--- src/rtl/clk_div_sequencer_if.sv ---
// Control/status bundle between the trigger-board control logic and the divider sequencer.
// Latency: none (wires only).
// Backpressure: none; requests are single-cycle pulses and status is level/pulse.
//
// Signals:
//   START/STOP/RESYNC : single-cycle requests into the sequencer
//   DIV_SEL           : which divided output is monitored (0=/2, 1=/4, 2,3=/8)
//   Q_MON             : divider outputs fed back ([0]=/2, [1]=/4, [2]=/8)
//   DIV_MR/DIV_EN_    : divider master reset and active-low enable
//   LOCKED/ERR/STATE  : lock level, one-cycle error pulse, sequencer state
interface clk_div_sequencer_if;
   logic       START;
   logic       STOP;
   logic       RESYNC;
   logic [1:0] DIV_SEL;
   logic [2:0] Q_MON;
   logic       DIV_MR;
   logic       DIV_EN_;
   logic       LOCKED;
   logic       ERR;
   logic [2:0] STATE;

   modport master (
      output START, STOP, RESYNC, DIV_SEL, Q_MON,
      input  DIV_MR, DIV_EN_, LOCKED, ERR, STATE
   );

   modport slave (
      input  START, STOP, RESYNC, DIV_SEL, Q_MON,
      output DIV_MR, DIV_EN_, LOCKED, ERR, STATE
   );
endinterface

--- src/rtl/clk_div_sequencer.sv ---
// Start/stop/resync sequencer for the /2,/4,/8 ECL divider, plus toggle-spacing lock monitor.
// Latency: all outputs registered; a request sampled on edge N is reflected after edge N.
// Backpressure: none; requests are sampled every cycle with priority STOP > RESYNC > START.
//
// Ports: CLK (system clock, also clocks the divider), MR (synchronous active-high reset),
//        bus (slave side of clk_div_sequencer_if: requests, DIV_SEL, Q_MON in;
//             DIV_MR, DIV_EN_, LOCKED, ERR, STATE out).
module clk_div_sequencer #(
   parameter int RST_CYC    = 4,
   parameter int SETTLE_CYC = 3,
   parameter int LOCK_CNT   = 8,
   parameter int TIMEOUT    = 16
) (
   input  logic                 CLK,
   input  logic                 MR,
   clk_div_sequencer_if.slave   bus
);

   typedef enum logic [2:0] {
      IDLE   = 3'd0,
      RESET  = 3'd1,
      SETTLE = 3'd2,
      RUN    = 3'd3,
      FAULT  = 3'd4
   } state_t;

   localparam int IW = $clog2(TIMEOUT + 1);
   localparam int GW = $clog2(LOCK_CNT + 1);

   localparam logic [3:0]    RST_LAST = 4'(RST_CYC - 1);
   localparam logic [3:0]    SET_LAST = 4'(SETTLE_CYC - 1);
   localparam logic [IW-1:0] TO_LAST  = IW'(TIMEOUT - 1);
   localparam logic [GW-1:0] GOOD_MAX = GW'(LOCK_CNT);

   state_t        state, state_n;
   logic [3:0]    cnt, cnt_n;
   logic [IW-1:0] ivl, ivl_n;       // cycles since last edge, minus one at the next edge
   logic [GW-1:0] good, good_n;
   logic          seen, seen_n;     // first edge since (re)start already taken
   logic          locked_n, err_n;
   logic [2:0]    sync1, sync2;
   logic [1:0]    sel_q;
   logic [1:0]    idx;
   logic [IW-1:0] half_last;
   logic          mon_edge;
   logic          sel_chg;

   // All three feedback bits are synchronised so a DIV_SEL change switches
   // cleanly to an already-settled pipeline.
   assign idx      = (bus.DIV_SEL == 2'd3) ? 2'd2 : bus.DIV_SEL;
   assign mon_edge = sync1[idx] ^ sync2[idx];   // second flop changes on this edge
   assign sel_chg  = (bus.DIV_SEL != sel_q);
   assign bus.STATE = state;

   // Expected half-period minus one, matching the ivl value seen at an edge.
   always_comb begin
      half_last = IW'(3);
      case (idx)
         2'd0:    half_last = IW'(0);
         2'd1:    half_last = IW'(1);
         default: half_last = IW'(3);
      endcase
   end

   always_comb begin
      state_n  = state;
      cnt_n    = cnt;
      ivl_n    = ivl;
      good_n   = good;
      seen_n   = seen;
      locked_n = bus.LOCKED;
      err_n    = 1'b0;

      case (state)
         IDLE: begin
            if (bus.START && !bus.STOP) begin
               state_n = RESET;
               cnt_n   = '0;
            end
         end
         RESET: begin
            if (bus.STOP)                     state_n = IDLE;
            else if (bus.RESYNC || bus.START) cnt_n   = '0;
            else if (cnt == RST_LAST) begin
               state_n = SETTLE;
               cnt_n   = '0;
            end else                          cnt_n   = cnt + 4'd1;
         end
         SETTLE: begin
            if (bus.STOP) state_n = IDLE;
            else if (bus.RESYNC) begin
               state_n = RESET;
               cnt_n   = '0;
            end else if (cnt == SET_LAST) begin
               state_n = RUN;
               cnt_n   = '0;
            end else cnt_n = cnt + 4'd1;
         end
         RUN: begin
            if (bus.STOP) state_n = IDLE;
            else if (bus.RESYNC) begin
               state_n = RESET;
               cnt_n   = '0;
            end else if (sel_chg) begin
               // New source: forget history, next edge only starts timing.
               ivl_n    = '0;
               good_n   = '0;
               seen_n   = 1'b0;
               locked_n = 1'b0;
            end else begin
               // Lock asserts one cycle after the good count saturates.
               if (good == GOOD_MAX) locked_n = 1'b1;
               if (mon_edge) begin
                  ivl_n = '0;
                  if (!seen) seen_n = 1'b1;
                  else if (ivl == half_last) begin
                     if (good != GOOD_MAX) good_n = good + GW'(1);
                  end else begin
                     good_n   = '0;
                     locked_n = 1'b0;
                     err_n    = 1'b1;
                  end
               end else if (ivl == TO_LAST) begin
                  state_n = FAULT;
                  err_n   = 1'b1;
               end else begin
                  ivl_n = ivl + IW'(1);
               end
            end
         end
         FAULT: begin
            if (bus.STOP) state_n = IDLE;
            else if (bus.START || bus.RESYNC) begin
               state_n = RESET;
               cnt_n   = '0;
            end
         end
         default: state_n = IDLE;
      endcase

      // Monitor is idle and cleared outside RUN, so entry to RUN starts fresh.
      if (state_n != RUN) begin
         ivl_n    = '0;
         good_n   = '0;
         seen_n   = 1'b0;
         locked_n = 1'b0;
      end
   end

   always_ff @(posedge CLK) begin
      if (MR) begin
         state       <= IDLE;
         cnt         <= '0;
         ivl         <= '0;
         good        <= '0;
         seen        <= 1'b0;
         sync1       <= '0;
         sync2       <= '0;
         sel_q       <= '0;
         bus.DIV_MR  <= 1'b1;
         bus.DIV_EN_ <= 1'b1;
         bus.LOCKED  <= 1'b0;
         bus.ERR     <= 1'b0;
      end else begin
         state       <= state_n;
         cnt         <= cnt_n;
         ivl         <= ivl_n;
         good        <= good_n;
         seen        <= seen_n;
         sync1       <= bus.Q_MON;
         sync2       <= sync1;
         sel_q       <= bus.DIV_SEL;
         // Divider controls follow the next state so they move with STATE.
         bus.DIV_MR  <= (state_n == IDLE) || (state_n == RESET) || (state_n == FAULT);
         bus.DIV_EN_ <= (state_n != RUN);
         bus.LOCKED  <= locked_n;
         bus.ERR     <= err_n;
      end
   end

endmodule

--- src/flat_wrapper.sv ---
// flat-port wrapper written by rule: the top's interface ports become plain ports
module clk_div_sequencer_flat 
#(
   parameter int RST_CYC    = 4,
   parameter int SETTLE_CYC = 3,
   parameter int LOCK_CNT   = 8,
   parameter int TIMEOUT    = 16
)
  (CLK, MR, bus_START, bus_STOP, bus_RESYNC, bus_DIV_SEL, bus_Q_MON, bus_DIV_MR, bus_DIV_EN_, bus_LOCKED, bus_ERR, bus_STATE);
  clk_div_sequencer_if bus_i ();
  input  logic CLK;
  input  logic MR;
  input wire logic [$bits(bus_i.START)-1:0] bus_START;
  input wire logic [$bits(bus_i.STOP)-1:0] bus_STOP;
  input wire logic [$bits(bus_i.RESYNC)-1:0] bus_RESYNC;
  input wire logic [$bits(bus_i.DIV_SEL)-1:0] bus_DIV_SEL;
  input wire logic [$bits(bus_i.Q_MON)-1:0] bus_Q_MON;
  output wire logic [$bits(bus_i.DIV_MR)-1:0] bus_DIV_MR;
  output wire logic [$bits(bus_i.DIV_EN_)-1:0] bus_DIV_EN_;
  output wire logic [$bits(bus_i.LOCKED)-1:0] bus_LOCKED;
  output wire logic [$bits(bus_i.ERR)-1:0] bus_ERR;
  output wire logic [$bits(bus_i.STATE)-1:0] bus_STATE;
  assign bus_i.START = bus_START;
  assign bus_i.STOP = bus_STOP;
  assign bus_i.RESYNC = bus_RESYNC;
  assign bus_i.DIV_SEL = bus_DIV_SEL;
  assign bus_i.Q_MON = bus_Q_MON;
  assign bus_DIV_MR = bus_i.DIV_MR;
  assign bus_DIV_EN_ = bus_i.DIV_EN_;
  assign bus_LOCKED = bus_i.LOCKED;
  assign bus_ERR = bus_i.ERR;
  assign bus_STATE = bus_i.STATE;
  clk_div_sequencer #(.RST_CYC(RST_CYC), .SETTLE_CYC(SETTLE_CYC), .LOCK_CNT(LOCK_CNT), .TIMEOUT(TIMEOUT)) u_core (.CLK(CLK), .MR(MR), .bus(bus_i));
endmodule
--- config.mk ---
export PLATFORM = asap7
export DESIGN_NAME = clk_div_sequencer_flat
export DESIGN_NICKNAME = d
export VERILOG_FILES = /design/src/rtl/clk_div_sequencer_if.sv /design/src/rtl/clk_div_sequencer.sv /design/src/flat_wrapper.sv
export SDC_FILE = /design/constraint.sdc
export NUM_CORES = 1
export LEC_CHECK = 0
export BUFFER_PORTS_ARGS = -buffer_cell BUFx4_ASAP7_75t_R
export CAP_MARGIN = 30
export CORE_MARGIN = 3
export CORE_UTILIZATION = 63
export CORNER = TC
export DETAILED_ROUTE_END_ITERATION = 16
export PLACE_DENSITY_LB_ADDON = 0.15
export SYNTH_ARGS = -nofsm -noshare
export SYNTH_HDL_FRONTEND = slang
export SYNTH_SLANG_ARGS = --single-unit
export TNS_END_PERCENT = 50
--- constraint.sdc ---
# times in ps, capacitances in fF
create_clock -name CLK -period 490 [get_ports CLK]
set_clock_uncertainty 10 [all_clocks]
set_input_delay 49 -clock CLK [delete_from_list [all_inputs] [get_ports CLK]]
set_output_delay 49 -clock CLK [all_outputs]
set_load 10 [all_outputs]
==> results of run 1 <==
[layout make-up]
class | count | share of cell area, %
flip-flops and latches | 29 | 31.9
well taps | 42 | 4.61
repair buffers | 16 | 6.15
multi-input cells | 122 | 48.4
inverters | 32 | 5.82
clock buffers | 8 | 3.19
[cell usage after synthesis, drive strengths merged (4+ instances only)]
cell	instances	area, sq um
BUF	9	1.01
OR3	9	0.787
NAND2	9	0.787
OA211	4	0.467
OAI21	4	0.467
INV	32	1.55
NOR2	11	0.962
DFFHQN	29	8.46
AND3	8	0.714
AOI21	7	0.816
AND2	12	1.05
XNOR2	4	0.656
OA21	9	0.919
AND4	9	0.933
AO21	12	1.06
OR4	4	0.408
[path summary, 6_finish.rpt]
check             cells after the start                start             endpoint  slack (ps)
setup / recovery                      7  u_core.bus.STATE[1]        u_core.ivl[4]         128
hold / removal                        2                   MR  u_core.bus.STATE[0]           9
setup reg to reg                      7  u_core.bus.STATE[1]        u_core.ivl[4]         128
hold reg to reg                       1      u_core.sync1[2]      u_core.sync2[2]          44
[metal layers]
layer | wire (um) | up-vias | GRT usage, % | part of all wire (%)
M5 | 6 | 0 | 0.733 | 1.4
M7 | 0 | - | 0 | 0
M2 | 171 | 885 | 7.70 | 41
M6 | 0 | 0 | 0 | 0
M4 | 43 | 11 | 2.06 | 10
M3 | 196 | 81 | 6.67 | 47
M1 | - | 677 | - | -
[cell families (layout without fill, tap and decap cells)]
| logic type | count (synthesis) | count (layout) | share of synthesized area, % |
|---|---|---|---|
| AO/OA/AOI/OAI | 44 | 44 | 21.0 |
| buffers and inverters | 41 | 56 | 10.7 |
| flip-flops | 29 | 29 | 35.5 |
| AND/OR/NAND/NOR | 71 | 71 | 28.1 |
| XOR/XNOR | 7 | 7 | 4.77 |
[placed cells by master, fill, tap and decap left out]
| master | synthesis | layout |
|---|---|---|
| OAI21x1 | 4 | 4 |
| AND4x1 | 8 | 8 |
| OA22x2 | 1 | 1 |
| OR3x1 | 9 | 9 |
| NOR2x1 | 11 | 11 |
| OR4x1 | 4 | 4 |
| OA211x2 | 4 | 4 |
| AND5x1 | 1 | 1 |
| AO21x2 | 1 | 1 |
| NAND2x1 | 9 | 9 |
| OAI22x1 | 1 | 1 |
| AOI211x1 | 3 | 3 |
| AND3x1 | 7 | 7 |
| BUFx4 | 0 | 16 |
| INVx1 | 28 | 28 |
| XNOR2x1 | 1 | 1 |
| NOR3x1 | 2 | 2 |
| AOI22x1 | 1 | 1 |
| AND3x2 | 1 | 1 |
| AOI21x1 | 7 | 7 |
| AO221x1 | 1 | 1 |
| BUFx10 | 0 | 2 |
| OR2x2 | 3 | 3 |
| AND4x2 | 1 | 1 |
| DFFHQNx1 | 29 | 29 |
| INVx3 | 2 | 2 |
| OA222x2 | 1 | 1 |
| AO21x1 | 11 | 11 |
| XOR2x2 | 3 | 3 |
| OA21x2 | 9 | 9 |
| AND2x2 | 12 | 12 |
| INVx4 | 2 | 2 |
| OR5x1 | 3 | 3 |
| XNOR2x2 | 3 | 3 |
| BUFx2 | 3 | 6 |
[through the flow]
stage | power [mW] | cells | area [sq um] | hold WS (ps)
4_1_cts | 0.142 | 249 | 26.6 | 8.67
3_5_place_dp | 0.0910 | 241 | 25.7 | 44.3
3_3_place_gp | 0.0906 | 241 | 25.7 | 43.6
5_1_grt | 0.145 | 249 | 26.6 | 6.56
6_report | 0.142 | 249 | 26.6 | 9.37
2_1_floorplan | 0.0881 | 192 | 23.9 | 43.0
[state kept, by name, indices dropped and copies added, names as in the netlist, 2 cells and up]
name,cells
u_core.cnt,4
u_core.ivl,5
u_core.bus.STATE,3
u_core.good,4
u_core.sync2,3
u_core.sync1,3
u_core.sel_q,2
[critical path: cells and delay by family, from the launching register on]
family / cells / cell delay (ps)
buf+inv: 1 / 16
flops: 1 / 86
simple gates: 3 / 120
compound gates: 3 / 117
[where the power goes]
group	switching, mW	internal (mW)	total [mW]
sequential	0.00108	0.0707	0.0718
combinational	0.00875	0.00751	0.0163
clock	0.0243	0.0293	0.0536
total	0.0341	0.108	0.142
==> results_dict.tcl, run 1 <==
set metrics [dict create \
    outcome "completed" \
    cts.path.max_buffers 2 \
    io_buffer_count 16 \
    cts_resized 0 \
    first_pass_iters 4 \
    timing.final.ws_setup_ps 128 \
    clkSinkCount 29 \
    track_usage_pct 3.52 \
    place_congestion 0.490 \
    area_growth_syn_to_layout_pct 11.3 \
    ys_ff_latch 29 \
    worstPathArrival_ps 391 \
    ant_nets 0 \
    dieArea_sq_um 148 \
    clockRootBuffer "BUFx2" \
    seq_area_sq_um 8.46 \
    ios 17 \
    vias 1654 \
    fill_cells 162 \
    final_hold_viol_count 0 \
    grt_max_degree 12 \
    grt_pass1_wl_um 690 \
    die_h_um 12.2 \
    holdBufCountCts 0 \
    period_needed_ps 362 \
    netlist_area_sq_um 23.9 \
    max_freq_ghz 2.76 \
    synthFlopType "DFFHQNx1" \
    avgViaCountPerCell 6.64 \
    core_sq_um 34.6 \
    path_cells "INVx4, OR5x1, OA22x2, AND2x2, AO221x1, AOI21x1, AND3x2" \
    leakagePower_nw 23.9 \
    ys_seq_area_share_pct 35.5 \
    cts_buffers 5 \
    antenna_cells 0 \
    critPathSlowestCell "DFFHQNx1" \
    rows 21 \
    tightest_slew_ps 109 \
    post_drt_wl_per_cell_um 1.67 \
    place_hpwl_um 327 \
    power.density_mw_per_mm2 5340 \
    cts_tree "done" \
    drive_gt1_share_pct 32.4 \
    synth_cell_type_count 36 \
    syn_nets 202 \
    rsz0062_at_grt "no" \
    num-nets-final 216 \
    grt_pass1_vias 1521 \
    slew_viol_final 0 \
    finalCritPeriodShare_pct 73.9 \
    pre_cts_ws_ps 129 \
    setup_tns_ps 0 \
    clk_latency_ps 51 \
    synth_cells 192 \
    clk_pin_slew_ps 29 \
    start_util_pct 68.9 \
    cp.required_ps 519 \
    drt_iter0_drc 59 \
    ir_worst_vdd_mv 1.79 \
    drc 0 \
    max_slew_margin_pct 65.8 \
    min_path_type "primary input to flop" \
    multi_input_area_sq_um 12.8 \
    max-cap-violations 0 \
    start_kind "flop" \
    synthArstFlopShare_pct 0 \
    critPathMaxFanout 10 \
    postCtsSetupBuffers 0 \
    slowest_delay_ps 86 \
    synth_warnings 1 \
    wl_um 417 \
    finalSetupViolCount 0 \
    cts_max_level 2 \
    grt_overflow 0 \
    die_x_um 12.2 \
    crit_type "flop to flop" \
    end_kind "flop" \
    synth.avg_cell_area_sq_um 0.124 \
    utilization_pct 76.7 \
]
No activity file was read; power rests on OpenSTA's default activity.
==> inputs of run 2 (changes only) <==
--- a/config.mk
+++ b/config.mk
@@ -8,7 +8,7 @@
 export BUFFER_PORTS_ARGS = -buffer_cell BUFx4_ASAP7_75t_R
 export CAP_MARGIN = 30
 export CORE_MARGIN = 3
-export CORE_UTILIZATION = 63
+export CORE_UTILIZATION = 59
 export CORNER = TC
 export DETAILED_ROUTE_END_ITERATION = 16
 export PLACE_DENSITY_LB_ADDON = 0.15
==> constraint.sdc (replaced) <==
# times in ps, capacitances in fF
create_clock -name CLK -period 375 [get_ports CLK]
set_clock_uncertainty 10 [all_clocks]
set_input_delay 37.5 -clock CLK [delete_from_list [all_inputs] [get_ports CLK]]
set_output_delay 37.5 -clock CLK [all_outputs]
set_load 10 [all_outputs]
==> results_dict.tcl, run 2 (synthesized netlist as in run 1, its figures left out) <==
set metrics [dict create \
    ant_nets 0 \
    tightest_slew_ps 107 \
    num-nets-final 223 \
    avgViaCountPerCell 6.39 \
    top_register "u_core.ivl" \
    clockRootBuffer "BUFx2" \
    post_drt_wl_per_cell_um 1.62 \
    layout_common_cells "DFFHQNx1, INVx1, BUFx4" \
    worst-r2r-cell-count 6 \
    grt_pass1_vias 1564 \
    top_regs "u_core.ivl x5, u_core.cnt x4, u_core.good x4" \
    m4WireLength_um 50 \
    fill_cells 189 \
    place_congestion 0.497 \
    wl_m2_um 157 \
    critPathMaxFanout 8 \
    rows 22 \
    core_sq_um 37.5 \
    holdBufCountCts 4 \
    slew_viol_final 0 \
    max_slew_margin_pct 66.5 \
    drt_iter0_drc 56 \
    track_usage_pct 3.49 \
    postCtsSetupBuffers 0 \
    period_needed_ps 348 \
    clkSinkCount 29 \
    drc 0 \
    die_x_um 12.4 \
    crit_type "flop to flop" \
    outcome "completed" \
    leakagePower_nw 24.6 \
    max-cap-violations 0 \
    seq_area_sq_um 8.46 \
    cts_max_level 2 \
    die_h_um 12.4 \
    cts.path.max_buffers 2 \
    cts_resized 0 \
    max_freq_ghz 2.88 \
    final_hold_viol_count 0 \
    min_path_cells 2 \
    wl_m3_um 199 \
    grt_overflow 0 \
    power.density_mw_per_mm2 6740 \
    final_common_cell "DFFHQNx1" \
    worstPathArrival_ps 378 \
    start_util_pct 63.6 \
    first_pass_iters 4 \
    ir_worst_vdd_mv 2.09 \
    finalSetupViolCount 0 \
    vias 1649 \
    ios 17 \
    grt_max_degree 12 \
    largest_reg_flops 5 \
    place_hpwl_um 329 \
    fin_area_sq_um 27.1 \
    cp.required_ps 405 \
    dieArea_sq_um 153 \
    clk_latency_ps 52 \
    clk_pin_slew_ps 33 \
    setup_tns_ps 0 \
    start_kind "flop" \
    rsz0062_at_grt "no" \
    grt_pass1_wl_um 695 \
    end_kind "flop" \
    detailed_place.area_sq_um 26.0 \
    wl_um 417 \
    finalCritPeriodShare_pct 92.7 \
    drive_gt1_share_pct 34.6 \
    whs_ps 6.31 \
    cts_tree "done" \
    io_buffer_count 16 \
    min_path_type "primary input to flop" \
    multi_input_area_sq_um 12.8 \
    cts_buffers 5 \
    antenna_cells 0 \
    area_growth_syn_to_layout_pct 13.6 \
]
[run 2: changes by cell type in the layout (fill, tap and decap cells not counted), sizes merged]
cell / change
BUF: +6
INV: +1
[run 2: per-stage QoR]
step | power [mW] | setup WS [ps] | cells | utilization, %
after detailed placement | 0.120 | 28.0 | 246 | 69.3
after CTS | 0.183 | 28.9 | 258 | 72.2
after floorplan | 0.115 | 22.8 | 192 | -
after global routing | 0.187 | 18.8 | 258 | 72.2
final | 0.183 | 27.2 | 258 | 72.2
after global placement | 0.119 | 33.6 | 246 | 69.3
[run 2: final timing paths]
path | start | to | slack, ps
worst min register to register | u_core.sync1[2] | u_core.sync2[2] | 43
worst max register to register | u_core.bus.STATE[1] | u_core.good[3] | 27
worst min-delay path | bus_DIV_SEL[0] | u_core.sel_q[0] | 6
worst max-delay path | u_core.bus.STATE[1] | u_core.good[3] | 27
[run 2: final cells by class]
class,instances,area share (%)
clock buffers,7,2.53
clock inverters,1,0.377
inverters,32,5.70
multi-input cells,122,47.4
flip-flops and latches,29,31.2
well taps,44,4.73
repair buffers,23,8.07
[run 2: where the power goes]
part / internal (mW) / switching, mW / total, mW / leakage, nW
combinational: 0.0109 / 0.0116 / 0.0225 / 17.3
clock: 0.0311 / 0.0354 / 0.0665 / 0.912
sequential: 0.0923 / 0.00143 / 0.0937 / 6.40
total: 0.134 / 0.0484 / 0.183 / 24.6
[run 2: worst max-delay path, stage by stage, from the launching register on]
cell	delay [ps]
DFFHQNx1	67
BUFx3	32
OR4x1	53
OR2x2	42
AOI211x1	57
AND5x1	53
OA21x2	22
[run 2: per-layer routing]
metal	GRT usage, %	share of wire, %
M6	0	0
M4	1.92	12
M7	0	0
M2	7.12	38
M3	6.83	48
M5	1.10	2.4
==> inputs of run 3 (changes only) <==
--- a/config.mk
+++ b/config.mk
@@ -7,8 +7,10 @@
 export LEC_CHECK = 0
 export BUFFER_PORTS_ARGS = -buffer_cell BUFx4_ASAP7_75t_R
 export CAP_MARGIN = 30
+export CELL_PAD_IN_SITES_DETAIL_PLACEMENT = 1
+export CELL_PAD_IN_SITES_GLOBAL_PLACEMENT = 1
 export CORE_MARGIN = 3
-export CORE_UTILIZATION = 59
+export CORE_UTILIZATION = 46
 export CORNER = TC
 export DETAILED_ROUTE_END_ITERATION = 16
 export PLACE_DENSITY_LB_ADDON = 0.15
==> results_dict.tcl, run 3 (synthesized netlist as in run 1, its figures left out) <==
set metrics [dict create \
    period_needed_ps 338 \
    place_congestion 0.542 \
    layout_common_cells "DFFHQNx1, INVx1, BUFx4" \
    grt_overflow 0 \
    rrSetupSlack_ps 37 \
    swShare_pct 22.3 \
    drive_gt1_share_pct 35.2 \
    finalSetupViolCount 0 \
    power.density_mw_per_mm2 7630 \
    outcome "completed" \
    end_kind "flop" \
    cp-startpoint "u_core.bus.STATE[0]" \
    place_hpwl_um 366 \
    min_path_type "primary input to flop" \
    holdBufCountCts 4 \
    num-nets-final 225 \
    ir_worst_vdd_mv 2.59 \
    p_sw_mw 0.0474 \
    io_buffer_count 16 \
    utilization_pct 57.9 \
    path_cells "OR5x1, OA22x2, AND2x2, AO221x1, AOI21x1, AND3x2" \
    leakagePower_nw 25.8 \
    max_slew_margin_pct 74.4 \
    ant_nets 0 \
    first_pass_iters 3 \
    seqPwrFrac_pct 44.1 \
    max-cap-violations 0 \
    finalCritPeriodShare_pct 90.2 \
    timing.final.ws_setup_ps 36.6 \
    slowest_delay_ps 77 \
    p_int_mw 0.165 \
    clockRootBuffer "BUFx2" \
    pwr-share-comb_pct 10.7 \
    min-delay-start "bus_DIV_SEL[0]" \
    clkSinkCount 29 \
    wl_um 464 \
    area_growth_syn_to_layout_pct 16.9 \
    antenna_cells 0 \
    power.total_mw 0.213 \
    worstPathArrival_ps 367 \
    dieArea_sq_um 174 \
    final_hold_viol_count 0 \
    final_common_cell "DFFHQNx1" \
    cts_buffers 5 \
    critPathMaxFanout 10 \
    worst-r2r-cell-count 6 \
    setup_tns_ps 0 \
    core_sq_um 48.1 \
    placed_cells 254 \
    critPathSlowestCell "DFFHQNx1" \
    fill_cells 359 \
    top_regs "u_core.ivl x5, u_core.cnt x4, u_core.good x4" \
    track_usage_pct 3.32 \
    crit_type "flop to flop" \
    cts_max_level 2 \
    pre_cts_ws_ps 38.4 \
    postCtsSetupBuffers 0 \
    top_register "u_core.ivl" \
    stdcell_count 266 \
    drt_iter0_drc 32 \
    min_path_cells 2 \
    grt_max_degree 12 \
    clk_latency_ps 51 \
    max_freq_ghz 2.96 \
    start_kind "flop" \
    rows 25 \
    cts.path.max_buffers 2 \
    clkPwrFrac_pct 45.2 \
    grt_pass1_wl_um 792 \
    hold_end "u_core.sel_q[0]" \
    vias 1693 \
    die_x_um 13.2 \
    cts_resized 0 \
    start_util_pct 49.6 \
    reg2reg_from "u_core.bus.STATE[0]" \
    avgViaCountPerCell 6.36 \
    ios 17 \
    post_drt_wl_per_cell_um 1.74 \
    cts_tree "done" \
    cp.required_ps 403 \
    tightest_slew_ps 82.0 \
    drc 0 \
    slew_viol_final 0 \
    largest_reg_flops 5 \
    rsz0062_at_grt "no" \
    grt_pass1_vias 1700 \
    clk_pin_slew_ps 32 \
    r2r_end "u_core.ivl[4]" \
    die_h_um 13.2 \
]
[run 3: changes by cell type in the layout (fill, tap and decap cells not counted), sizes merged]
cell  previous run  this run
BUF             30        33
INV             33        32
[run 3: routing by layer]
layer,routed length (um),track usage (%),share of wire (%),up-vias
M7,0,0,0,-
M6,0,0,0,0
M5,4,0.546,0.86,0
M4,36,1.70,7.8,8
M3,226,6.49,49,48
M2,197,7.29,42,942
M1,-,-,-,695
[run 3: per-stage QoR]
step	hold WS (ps)	instance area, sq um
after detailed placement	44.7	26.4
after CTS	7.00	27.9
final	8.22	27.9
after global placement	43.5	26.4
after global routing	3.51	27.9
after floorplan	33.5	23.9
[run 3: how the worst max path moves through the flow]
stage	end	cells after the start
after floorplan	u_core.ivl[4]	9
after global placement	u_core.ivl[4]	6
after detailed placement	u_core.ivl[4]	6
after CTS	u_core.ivl[4]	6
after global routing	u_core.ivl[4]	6
final	u_core.ivl[4]	6
[run 3: worst max-delay path: cells and delay by family (launching register included)]
kind | cells | cell delay [ps]
AOI/OAI and AO/OA | 3 | 115
DFF | 1 | 77
and+or+nand+nor | 3 | 123
[run 3: power by group through the flow]
stage / Combinational, mW / Clock [mW] / Sequential (mW)
after floorplan: 0.0176 / 0 / 0.0976
after detailed placement: 0.0222 / 0 / 0.0977
after global placement: 0.0218 / 0 / 0.0977
after CTS: 0.0229 / 0.0971 / 0.0938
final: 0.0228 / 0.0962 / 0.0938
after global routing: 0.0240 / 0.100 / 0.0939
[run 3: final cells by class]
class	count	area, sq um	area share, %
inverter	32	1.55	5.54
timing repair buffer	25	2.36	8.47
multi-input combinational	122	12.8	46.1
sequential	29	8.46	30.3
tap	50	1.46	5.23
clock buffer	8	1.21	4.34
